[src/rtl/rw_ram_pkg.sv]
// Shared constants for the rw_dual_port_ram storage primitive: FSM encodings,
// read-source select and the read-latency helper.
package rw_ram_pkg;

  localparam logic [0:0] StInit  = 1'b0;
  localparam logic [0:0] StReady = 1'b1;

  // Where the stage-1 read data comes from; SrcZero covers the window after reset.
  typedef enum logic [1:0] {
    SrcZero,
    SrcArray,
    SrcBypass,
    SrcInit
  } rd_src_e;

  function automatic int unsigned rd_lat(input int unsigned out_reg);
    return 1 + out_reg;
  endfunction

endpackage

[src/rtl/rw_ram_array.sv]
// Plain storage array: one write port, one registered read port, no reset so
// it can map onto block RAM.
module rw_ram_array #(
  parameter int unsigned DATA_W = 4,
  parameter int unsigned ADDR_W = 4,
  parameter int unsigned DEPTH  = 2**ADDR_W
) (
  input  logic              i_clk,
  input  logic              i_we,
  input  logic [ADDR_W-1:0] i_waddr,
  input  logic [DATA_W-1:0] i_wdata,
  input  logic              i_re,
  input  logic [ADDR_W-1:0] i_raddr,
  output logic [DATA_W-1:0] o_rdata
);

  logic [DATA_W-1:0] r_mem [DEPTH];
  logic [DATA_W-1:0] r_rdata;

  // Read-before-write inside the array; the top level supplies the bypass.
  always_ff @(posedge i_clk) begin
    if (i_we) r_mem[i_waddr] <= i_wdata;
    if (i_re) r_rdata <= r_mem[i_raddr];
  end

  assign o_rdata = r_rdata;

endmodule

[src/rtl/rw_dual_port_ram.sv]
// Simple dual-port RAM with post-reset clear sequencer, write-first bypass,
// address range checking and an optional output register.
module rw_dual_port_ram
  import rw_ram_pkg::*;
#(
  parameter int unsigned       DATA_W   = 4,
  parameter int unsigned       ADDR_W   = 4,
  parameter int unsigned       DEPTH    = 2**ADDR_W,
  parameter logic [DATA_W-1:0] INIT_VAL = '0,
  parameter int unsigned       OUT_REG  = 0
) (
  input  logic              clk,
  input  logic              rst_n,
  input  logic              write,
  input  logic [ADDR_W-1:0] wr_addr,
  input  logic [DATA_W-1:0] datain,
  input  logic              read,
  input  logic [ADDR_W-1:0] rd_addr,
  output logic [DATA_W-1:0] dataout,
  output logic              rd_valid,
  output logic              busy,
  output logic              addr_err
);

  localparam int unsigned       RD_LAT  = rd_lat(OUT_REG);
  localparam logic [ADDR_W:0]   DEPTH_L = (ADDR_W+1)'(DEPTH);
  localparam logic [ADDR_W-1:0] LAST    = ADDR_W'(DEPTH - 1);

  logic [0:0]        r_state;
  logic [ADDR_W-1:0] r_cnt;

  logic              w_ready;
  logic              w_wr_in, w_rd_in;
  logic              w_wr_ok, w_rd_acc, w_rd_ok, w_err;
  logic              w_we;
  logic [ADDR_W-1:0] w_waddr;
  logic [DATA_W-1:0] w_wdata;
  logic [DATA_W-1:0] w_arr_rdata;

  rd_src_e           r_src;
  logic [DATA_W-1:0] r_byp_data;
  logic              r_s1_vld, r_s1_err;
  logic [DATA_W-1:0] w_s1_data;

  assign w_ready  = (r_state == StReady);
  assign busy     = ~w_ready;
  assign w_wr_in  = {1'b0, wr_addr} < DEPTH_L;
  assign w_rd_in  = {1'b0, rd_addr} < DEPTH_L;
  assign w_wr_ok  = w_ready & write & w_wr_in;
  assign w_rd_acc = w_ready & read;
  assign w_rd_ok  = w_rd_acc & w_rd_in;
  assign w_err    = w_ready & ((write & ~w_wr_in) | (read & ~w_rd_in));

  always_ff @(posedge clk or negedge rst_n) begin
    if (!rst_n) begin
      r_state <= StInit;
      r_cnt   <= '0;
    end else if (r_state == StInit) begin
      if (r_cnt == LAST) r_state <= StReady;
      else               r_cnt   <= r_cnt + 1'b1;
    end
  end

  // The clear sequencer owns the write port until READY.
  assign w_we    = ~w_ready | w_wr_ok;
  assign w_waddr = w_ready ? wr_addr : r_cnt;
  assign w_wdata = w_ready ? datain  : INIT_VAL;

  rw_ram_array #(
    .DATA_W (DATA_W),
    .ADDR_W (ADDR_W),
    .DEPTH  (DEPTH)
  ) u_array (
    .i_clk   (clk),
    .i_we    (w_we),
    .i_waddr (w_waddr),
    .i_wdata (w_wdata),
    .i_re    (w_rd_ok),
    .i_raddr (rd_addr),
    .o_rdata (w_arr_rdata)
  );

  // Source select only moves on an accepted read, so dataout holds otherwise.
  always_ff @(posedge clk or negedge rst_n) begin
    if (!rst_n) begin
      r_src      <= SrcZero;
      r_byp_data <= '0;
      r_s1_vld   <= 1'b0;
      r_s1_err   <= 1'b0;
    end else begin
      r_s1_vld <= w_rd_acc;
      r_s1_err <= w_err;
      if (w_rd_acc) begin
        if (!w_rd_in) begin
          r_src <= SrcInit;
        end else if (w_wr_ok && (wr_addr == rd_addr)) begin
          r_src      <= SrcBypass;
          r_byp_data <= datain;
        end else begin
          r_src <= SrcArray;
        end
      end
    end
  end

  always_comb begin
    w_s1_data = '0;
    unique case (r_src)
      SrcZero:   w_s1_data = '0;
      SrcArray:  w_s1_data = w_arr_rdata;
      SrcBypass: w_s1_data = r_byp_data;
      SrcInit:   w_s1_data = INIT_VAL;
      default:   w_s1_data = '0;
    endcase
  end

  if (RD_LAT == 2) begin : g_out_reg
    logic [DATA_W-1:0] r_out_data;
    logic              r_out_vld, r_out_err;

    always_ff @(posedge clk or negedge rst_n) begin
      if (!rst_n) begin
        r_out_data <= '0;
        r_out_vld  <= 1'b0;
        r_out_err  <= 1'b0;
      end else begin
        r_out_vld <= r_s1_vld;
        r_out_err <= r_s1_err;
        if (r_s1_vld) r_out_data <= w_s1_data;
      end
    end

    assign dataout  = r_out_data;
    assign rd_valid = r_out_vld;
    assign addr_err = r_out_err;
  end else begin : g_no_out_reg
    assign dataout  = w_s1_data;
    assign rd_valid = r_s1_vld;
    assign addr_err = r_s1_err;
  end

endmodule

[config.mk]
export PLATFORM = asap7
export DESIGN_NAME = rw_dual_port_ram
export DESIGN_NICKNAME = d
export VERILOG_FILES = /design/src/rtl/rw_ram_pkg.sv /design/src/rtl/rw_ram_array.sv /design/src/rtl/rw_dual_port_ram.sv
export SDC_FILE = /design/constraint.sdc
export NUM_CORES = 1
export LEC_CHECK = 0
export BUFFER_PORTS_ARGS = -buffer_cell BUFx4_ASAP7_75t_R
export CAP_MARGIN = 20
export CORE_ASPECT_RATIO = 1.75
export CORE_MARGIN = 1
export CORE_UTILIZATION = 60
export CORNER = WC
export DETAILED_ROUTE_END_ITERATION = 10
export GPL_ROUTABILITY_DRIVEN = 0
export PLACE_DENSITY_LB_ADDON = 0.2
export SETUP_SLACK_MARGIN = 40.0
export SYNTH_ARGS = -nofsm -noshare
export SYNTH_HDL_FRONTEND = slang
export SYNTH_SLANG_ARGS = --single-unit
export TNS_END_PERCENT = 1
[constraint.sdc]
# times in ps, capacitances in fF
create_clock -name clk -period 500 [get_ports clk]
set_input_delay 25 -clock clk [delete_from_list [all_inputs] [get_ports clk]]
set_output_delay 25 -clock clk [all_outputs]
set_load 2 [all_outputs]
* Word level (Yosys, flattened, before mapping)
Memory sizes are Yosys's and may differ from the RTL's. A register that Yosys moved wholly into a read port is not among the register bits.
Cells that the tools add are included.
** Word-level totals
- Register bits after elaboration :: 12
- Bits in writable memories :: 64
- Output and inout bits :: 7
- Logic and storage cells :: 30
- Memories kept :: 1
** Memories
- u_array.r_mem :: depth 16, bits a word 4, read ports 1, clocked after memory_dff 1, wr ports 1, line rw_ram_array.sv:17 : logic [DATA_W-1:0] r_mem [DEPTH];
** Cells by class
- Add/sub/neg operators :: 1
- Equality and inequality tests :: 5
- Muxes and demuxes :: 8
- Bitwise operators :: 5
- Reductions and logical operators :: 5
** Operators with widths (count)
- $pmux W4 S3 :: 1
- $mux W4 :: 2
- $add A4 B1 Y4 const B :: 1
- $eq A2 B2 Y1 const B :: 2
- $eq A4 B4 Y1 :: 1
- $eq A4 B4 Y1 const B :: 1
- $mux W1 :: 4
- $reduce_and A2 Y1 :: 2
- $and A1 B1 Y1 :: 2
- $eq A2 B1 Y1 const B :: 1
- $logic_not A2 Y1 :: 1
- $mux W2 :: 1
- $not A1 Y1 :: 2
- $reduce_or A2 Y1 :: 1
- $logic_and A1 B1 Y1 :: 1
- $or A1 B1 Y1 :: 1

* Logic depth before layout (Yosys ltp)
Gate-level depths: netlist of the first run.
- Depth in word-level cells :: 4
- Gate-level depth with buffers :: 7
- Mapped depth without buffers :: 5

* By module
From an unflattened synthesis of the first run, not the netlist that was laid out.
** Second synthesis, totals
- Cell total of the unflattened synthesis :: 434
- Area, all modules :: 57.387 µm²
** Modules (own cells, without submodules)
- rw_ram_array :: instances 1, cells each 362, area an instance 46.962 µm²
- rw_dual_port_ram :: instances 1, cells each 72, area an instance 10.425 µm²

* Worst setup path before layout of the first run
Ideal clock, no wire load.
- Path kind :: register to register
- From :: register r_state
- To :: memory u_array.r_mem[11][0]
- Arrival :: 381.6 ps
- Slack :: 89.5 ps
- Cell stages (with the launch flop) :: 8
- Path buffers :: 2
- Period minus slack after synthesis :: 410.5 ps
- Path through :: DFFASRHQNx1 > BUFx3 > INVx2 > BUFx2 > AND3x1 > OAI21x1 > NAND2x1 > OA21x2
** Between the ends
- Word-level cells in the longest chain between the ends :: 4
** Ends and longest elaborated chain
- from (decl) :: line rw_dual_port_ram.sv:29 : logic [0:0] r_state;
- from (signal assigned) :: line rw_dual_port_ram.sv:56 : r_state <= StInit;
- from (signal assigned) :: line rw_dual_port_ram.sv:59 : if (r_cnt == LAST) r_state <= StReady;
- $and A1 B1 Y1 or $not A1 Y1 (tied branches) :: line rw_dual_port_ram.sv:49, rw_dual_port_ram.sv:65
- $or A1 B1 Y1 :: line rw_dual_port_ram.sv:65 : assign w_we = ~w_ready | w_wr_ok;
- $mux W1 :: line rw_ram_array.sv:22 : if (i_we) r_mem[i_waddr] <= i_wdata;
- $mux W1 (implied by the code) :: line rw_ram_array.sv:22
- to (decl) :: line rw_ram_array.sv:17
Several ways; a longest one is shown, not always the timed one.

* Final worst setup path of the first run
- From :: register r_state
- To :: memory u_array.r_mem[13][1]
The elaborated chain is that of the path after synthesis.

==> results of run 1 <==
-- per-layer routing --
metal	wire, microns	GRT usage [%]	up-vias
M1	-	-	1587
M2	390	20.4	2198
M3	605	21.8	198
M4	70	1.94	40
M5	48	4.47	0
M6	0	0	0
M7	0	0	-
-- flip-flops by register name (all words and copies together), names as in the netlist --
register	cells
r_state	1
u_array.o_rdata	4
r_cnt	4
r_byp_data	4
rd_valid	1
u_array.r_mem	64
r_src	2
-- final timing paths --
path                                   endpoint  depth (start not counted)  slack (ps)     start
setup / recovery           u_array.r_mem[13][1]                          6          47   r_state
hold / removal                         r_src[0]                          4           4     rst_n
setup reg to reg           u_array.r_mem[13][1]                          6          47   r_state
hold reg to reg                        r_src[1]                          1          94  r_src[1]
max in group asynchronous              r_cnt[2]                          4         460     rst_n
min in group clk                       r_src[1]                          4          15      read
-- cells in the mapped netlist, types with 5 or more instances --
| cell | count | share of area (%) |
|---|---|---|
| NAND2x1 | 82 | 12 |
| AND4x1 | 5 | 0.86 |
| DFFASRHQNx1 | 12 | 7.7 |
| OR3x1 | 6 | 0.89 |
| OA21x2 | 53 | 9.2 |
| AND2x2 | 12 | 1.8 |
| INVx1 | 48 | 3.6 |
| OA211x2 | 24 | 4.7 |
| AND3x1 | 13 | 1.9 |
| AO21x1 | 35 | 5.2 |
| OR4x1 | 11 | 1.9 |
| DFFHQNx1 | 68 | 34 |
| NOR2x1 | 23 | 3.4 |
| AO22x1 | 6 | 1.3 |
| OAI21x1 | 5 | 0.99 |
| BUFx2 | 20 | 2.5 |
-- area by class of cell --
class | count | area (sq um)
Clock inverter | 5 | 0.423
Fill cell | 550 | 32.0
Clock buffer | 11 | 1.56
Inverter | 49 | 2.17
Timing Repair Buffer | 36 | 3.32
Tie cell | 13 | 0.569
Multi-Input combinational cell | 297 | 29.4
Tap cell | 96 | 2.80
Sequential cell | 80 | 24.4
-- worst max-delay path: stages, from the launching register on --
cell and delay (ps):
DFFASRHQNx1 92, BUFx3 60, NOR2x1 29, AO32x1 90, OAI21x1 84, NAND2x1 34
OA21x2 37
-- what timing repair did --
item	4_1_cts	5_1_grt
hold buffers	11	0
gates resized for setup	0	1
endpoints found under the setup margin	0	16
hold endpoints to repair	20	0
-- power groups by stage --
stage	combinational, W	sequential [W]	clock [W]
after floorplan	0.0000901	0.000220	0
after global placement	0.0000979	0.000223	0
after detailed placement	0.0000989	0.000223	0
after CTS	0.000101	0.000218	0.000106
after global routing	0.000107	0.000219	0.000110
final	0.000101	0.000217	0.000106
-- stage by stage --
step	power [W]	setup slack (ps)	std cells	hold WS, ps
after floorplan	0.000311	89.5	470	-3.25
after global placement	0.000321	57.0	560	34.0
after detailed placement	0.000322	50.0	560	34.3
after CTS	0.000424	43.4	587	3.73
after global routing	0.000436	36.7	587	3.22
final	0.000424	46.8	587	4.35
-- cells by family after synthesis --
family	after synthesis	share of synthesized area (%)
AOI/OAI and AO/OA	139	25.5
xor gates and xnor gates	2	0.543
buffers and inverters	80	8.84
DFF	80	41.3
other	2	0.148
and+or+nand+nor	156	23.7
==> results, run 1 <==
- For this configuration, the core starts out at a cell density of 61.2%.
- The floorplan has 48 rows.
- The wire length reported by the detailed router is 1110 microns.
- The floorplan step defined a die boundary enclosing approximately 140 sq um.
- The area of the mapped netlist is 59.1 sq um.
- The required time at the endpoint of the critical path is between 500 and 600 ps.
- The average size of a mapped cell is 0.129 sq um.
- Combinational logic burns a little under a quarter of the power.
- The number of nets with antenna violations after detailed routing is 0.
- Synthesis produced a netlist whose cell count is 459.
- After clock tree synthesis, the clock-pin slew on the worst setup and hold paths is about 42 ps.
- STA puts the critical path data arrival time at 526 ps.
- The leading cell type in the layout, fill and taps excluded is NAND2x1.
- The total number of vias is approximately 4000.
- Entering global routing, the biggest net connects 46 pins.
- The wire length of the first global-routing pass is about 1800 microns.
- The final routed wire length divided by cell count is between 1.5 and 2 microns.
- The final critical path takes up 90.6% of the cycle.
- Dividing total power by cell area gives a power density of 6570 mW/mm^2.
- The switching part of the total is a little over a quarter.
- The ratio of cells with drive above 1 in the final layout is 31.0%.
- The internal power of the cells totals 0.000307 W.
- The HPWL after detailed placement is 809 microns.
- The total count of hold-check failures in the final report was 0.
- The proportion of synthesized flip-flops having asynchronous set or reset is 15.0%.
- The later pin in the worst-skew pair is clocked with a latency of 95 ps.
- The clock network is responsible for about 25% of the overall power.
- The CTS H-tree depth is 3.
- The final layout contains roughly 500 nets.
- Summed over all nets, the switching power comes to about 0.00012 W.
- The static leakage is just under 700 nW.
- The sum of negative setup slack is 0 ps.
- Sequential cells account for 51.2% of the total power.
- Summing all placed instances gives a cell area of between 60 and 70 sq um.
- The post-synthesis sequential area ratio is between 40 and 50%.
- The fraction of the core area covered by cells at the end of the flow is approximately 67%.
- The startpoint class of the critical path is a flop.
- After the first detailed-routing iteration, the DRC count stood at 110.
- Counting flops and latches in the post-synthesis netlist gives 80.
- The vertical extent of the die is ~15 microns.
- The remaining global-route overflow is 0.
- 0 antenna diodes ended up in the layout.
- Across the routed clock network, the largest skew measured is roughly 6.9 ps.
- The number of global-route vias before repair was around 3700.
- The category of the worst setup path capture point is a flop.
- After detailed routing, the number of remaining DRC violations is 0.
- Clock tree synthesis selected as its root buffer the cell BUFx4.
- The max-capacitance violation count is 0.
- The worst-case IR drop observed on VDD is ~1.6 mV.
- Based on the critical path, the design can be clocked at up to ~2200 MHz.
- The flow ran to the end, and the final reports show no timing, DRC or antenna violations.
- Setup repair after global routing could not meet its margin everywhere.
- Dividing the detail-routed via count by the number of cells gives 6.85.
- The count of input and output buffers is 21.
- From synthesis to final layout, the design area changed by 9.38%.
- The clock passes through at most 2 buffers.
- For this run, the number of Yosys warnings is 1.
- In this run the standard cell core region covers ~97 sq um.
- The overall routing resource usage is between 10 and 15%.
- The time the worst path needs with I/O delays and setup is between 400 and 500 ps.
- In the layout the commonest cells are 82 x NAND2x1, 68 x DFFHQNx1, 53 x OA21x2.
- In this run the tightest slew margin relative to its limit is between 50% and 60%.
- The top-level port count is 23.
- The top flip-flop cell by instance count after synthesis is DFFHQNx1.
- The clock tree from TritonCTS is done.
- At the pin with the least slew margin, the transition time is 139 ps.
- Post-CTS timing repair inserted 0 buffers for setup.
- The worst hold path belongs to the class input port to async pin.
- The design area is about 65 sq um.
- Counting the buffers created by CTS gives 9.
- The horizontal extent of the die is ~9.5 microns.
- The final count of negative-setup-slack endpoints is 0.
- The number of slew-limit violations in the final report came to 0.
- The tree built by TritonCTS fans out to 80 sinks.
- The category of the most critical setup path is flop to flop.
- After synthesis, the netlist uses 34 different library cells.
- The total iterations of the first detailed-routing run is 4.
- The top fanout value on the critical path is 21.
Power figures use the tool's default switching activity.
==> run 2, diff against run 1 <==
--- a/config.mk
+++ b/config.mk
@@ -7,7 +7,7 @@
 export LEC_CHECK = 0
 export BUFFER_PORTS_ARGS = -buffer_cell BUFx4_ASAP7_75t_R
 export CAP_MARGIN = 20
-export CORE_ASPECT_RATIO = 1.75
+export CORE_ASPECT_RATIO = 1.4
 export CORE_MARGIN = 1
 export CORE_UTILIZATION = 60
 export CORNER = WC
==> run 2 against run 1 <==
Against the previous run: highest routed layer unchanged; fmax rose by 2.2%; worst hold slack gained 2.5 ps; via count down 2.2%; core utilization shrank 0.42 points; total power is 0.54% lower.
==> results, run 2 (synthesized netlist as in run 1, its figures left out) <==
- The clock latency on the worst-skew pair is 93 ps (-2 ps).
- The number of placed instances, taps included is 550 (-1.8%).
- The number of global-route vias before repair is 3635 (-2.5%).
- The sum of buffers and inverters on the critical path is 2 (+1).
- The standard cell with the maximum stage delay on the critical path is DFFASRHQNx1.
- The signal arrival time at the worst endpoint is 515 ps (-11 ps).
- The vertical extent of the die was 13.7 microns (-9.2%).
- The top fanout value on the critical path is 21 (unchanged).
- The total iterations of the first detailed-routing run came to 4 (unchanged).
- The ratio of cells with drive above 1 in the final layout is 30.7% (-0.28 points).
- The category of the worst setup path capture point is a flop.
- The family with the most delay on the worst path is compound AO/OA/AOI/OAI gates.
- The top cell types in the final layout, fill and taps aside, are 82 x NAND2x1, 68 x DFFHQNx1, 53 x OA21x2.
- The transition time at the pin with the least slew margin is 137 ps (-2.60 ps).
- The worst ir drop on vdd came to 2.48 mV (+59%).
- Setup repair after global routing left no endpoint under its margin.
- The buffer type at the clock tree root is BUFx4.
- The fraction of the core area covered by cells at the end of the flow is 66.5% (-0.42 points).
- The number of nets with antenna violations after detailed routing was 0 (unchanged).
- The clock tree from TritonCTS is done.
- The peak clock frequency supported by timing was 2260 MHz (+2.2%).
- The wire length reported by the detailed router is 1120 microns (+0.63%).
- The number of nets in the final layout is 502 (unchanged).
- The top-level port count is 23 (unchanged).
- The normalized max-slew margin is 57.3% (+0.81 points).
- The post-route fraction of the period consumed by the critical path is 88.7% (-2.0 points).
- The number of diodes added for antenna fixing is 0 (unchanged).
- The count of input and output buffers is 21 (unchanged).
- The clock transition at the register clock pins on the worst setup and hold paths after CTS is 38 ps (-4 ps).
- The number of cell rows is 43 (-10%).
- The max-capacitance violation count is 0 (unchanged).
- The post-layout instance count excluding filler cells was 575 (-2.0%).
- The post-CTS setup-driven buffer insertion count came to 0 (unchanged).
- The die footprint is 143 sq um (-0.70%).
- The core outline area came to 96.5 sq um (about the same).
- The total number of vias came to 3936 (-2.2%).
- The time the worst path needs with I/O delays and setup came to 443 ps (-9.96 ps).
- The final routed wire length divided by cell count is 1.95 microns (+2.7%).
- The area growth from synthesis to final layout is 8.66%.
- The final setup skew came to 6.30 ps (-0.606 ps).
- The total count of hold-check failures in the final report came to 0 (unchanged).
- The number of slew-limit violations in the final report was 0 (unchanged).
- The maximum number of buffers from clock root to sink is 2 (unchanged).
- The horizontal extent of the die is 10.4 microns (+9.3%).
- The category of the most critical setup path is flop to flop.
- The number of clock sinks is 80 (unchanged).
- The critical path goes through BUFx3 -> INVx3 -> OR3x1 -> AO22x1 -> NAND2x1 -> OA21x2.
- The mean number of vias per cell is 6.85 (-0.12%).
- The required time at the endpoint of the critical path is 571 ps (about the same).
- The DRC violation count after routing is 0 (unchanged).
- The number of buffers inserted during clock tree synthesis is 9 (unchanged).
- The HPWL after detailed placement came to 817 microns (+0.98%).
- The worst setup path is launched from a flop.
- The min-delay analysis places its worst path in the category input port to async pin.
- The wire length of the first global-routing pass came to 1770 microns (-1.4%).
- The register name with the most flops is u_array.r_mem.
- The total of fill cells in the finished design is 514 (-6.5%).
- The sum of negative setup slack is 0 ps (unchanged).
- The library cell used most frequently in the layout, excluding fill and tap cells, is NAND2x1.
- The total power divided by cell area was 6570 mW/mm^2 (+0.12%).
- The first-iteration detailed-routing DRC count is 46 (-58%).
- The overall routing resource usage came to 9.81% (-0.23 points).
- The static leakage was 675 nW (-0.44%).
- The starting utilization of the core area is 61.2% (about the same).
- The final count of negative-setup-slack endpoints is 0 (unchanged).
- The remaining global-route overflow is 0 (unchanged).
- The critical path's largest stage delay is 86 ps (-6 ps).
- The CTS H-tree depth is 3 (unchanged).
- The flip-flop count of the largest register, all copies and words added was 64 (unchanged).
- The flow ran to the end, and the final reports show no timing, DRC or antenna violations.
- The maximum number of pins on one net before global-route repair came to 35 (-24%).
==> run 2: cell count changes in the layout (fill, tap and decap cells not counted) <==
cell and change:
BUFx2 -1, BUFx3 +1, BUFx4f +2, BUFx5 +1
BUFx6f -1, INVx3 -2, INVx5 -2
==> run 2: stage by stage <==
step | power, W | area (sq um) | setup slack, ps | hold slack (ps)
floorplan | 0.000311 | 59.5 | 89.5 | -3.25
global placement | 0.000321 | 61.5 | 60.1 | 32.8
detailed placement | 0.000322 | 61.5 | 55.0 | 33.7
CTS | 0.000422 | 63.9 | 51.7 | 0.508
global route | 0.000433 | 64.2 | 43.3 | 3.88
finish | 0.000422 | 64.2 | 56.7 | 6.81
==> run 2: worst paths after layout <==
path,cells past startpoint,slack (ps),startpoint,end
worst max register to register,6,57,r_state,u_array.r_mem[15][2]
worst min register to register,1,94,r_src[1],r_src[1]
worst max-delay path,6,57,r_state,u_array.r_mem[15][2]
worst min-delay path,4,7,rst_n,r_byp_data[0]
max in group asynchronous,4,461,rst_n,r_cnt[3]
min in group clk,4,18,read,r_src[1]
==> run 2: where the power goes <==
group	internal, W	total [W]	switching (W)
registers	0.000195	0.000218	0.0000230
clock network	0.0000539	0.000104	0.0000496
logic	0.0000612	0.000100	0.0000389
==> run 2: layout make-up <==
class                   instances  area [sq um]  share of cell area (%)
well taps                      86          2.51                    3.91
repair buffers                 36          3.31                    5.16
clock inverters                 1        0.0729                   0.114
inverters                      49          2.17                    3.38
clock buffers                  13          1.79                    2.79
flip-flops and latches         80          24.4                    38.0
tie cells                      13         0.569                   0.886
multi-input cells             297          29.4                    45.8
==> run 2: worst reg2reg max path: cells and delay by family, from the launching register on <==
kind / cells / stage delay (ps)
simple gates: 2 / 102
buf+inv: 2 / 116
compound gates: 2 / 118
flops: 1 / 86
==> run 2: metal layers <==
layer  vias to the layer above  track usage (%)  wire length [microns]
M7                           -                0                      0
M2                        2144             19.8                    400
M3                         171             21.6                    606
M1                        1585                -                      -
M6                           0                0                      0
M4                          36             2.20                     75
M5                           0             3.84                     38
==> run 2: what timing repair did <==
item / CTS / global route
endpoints found under the setup margin: 0 / 18
gates resized for setup: 0 / 1
endpoints found under the hold margin: 20 / 4
hold buffers: 7 / 4
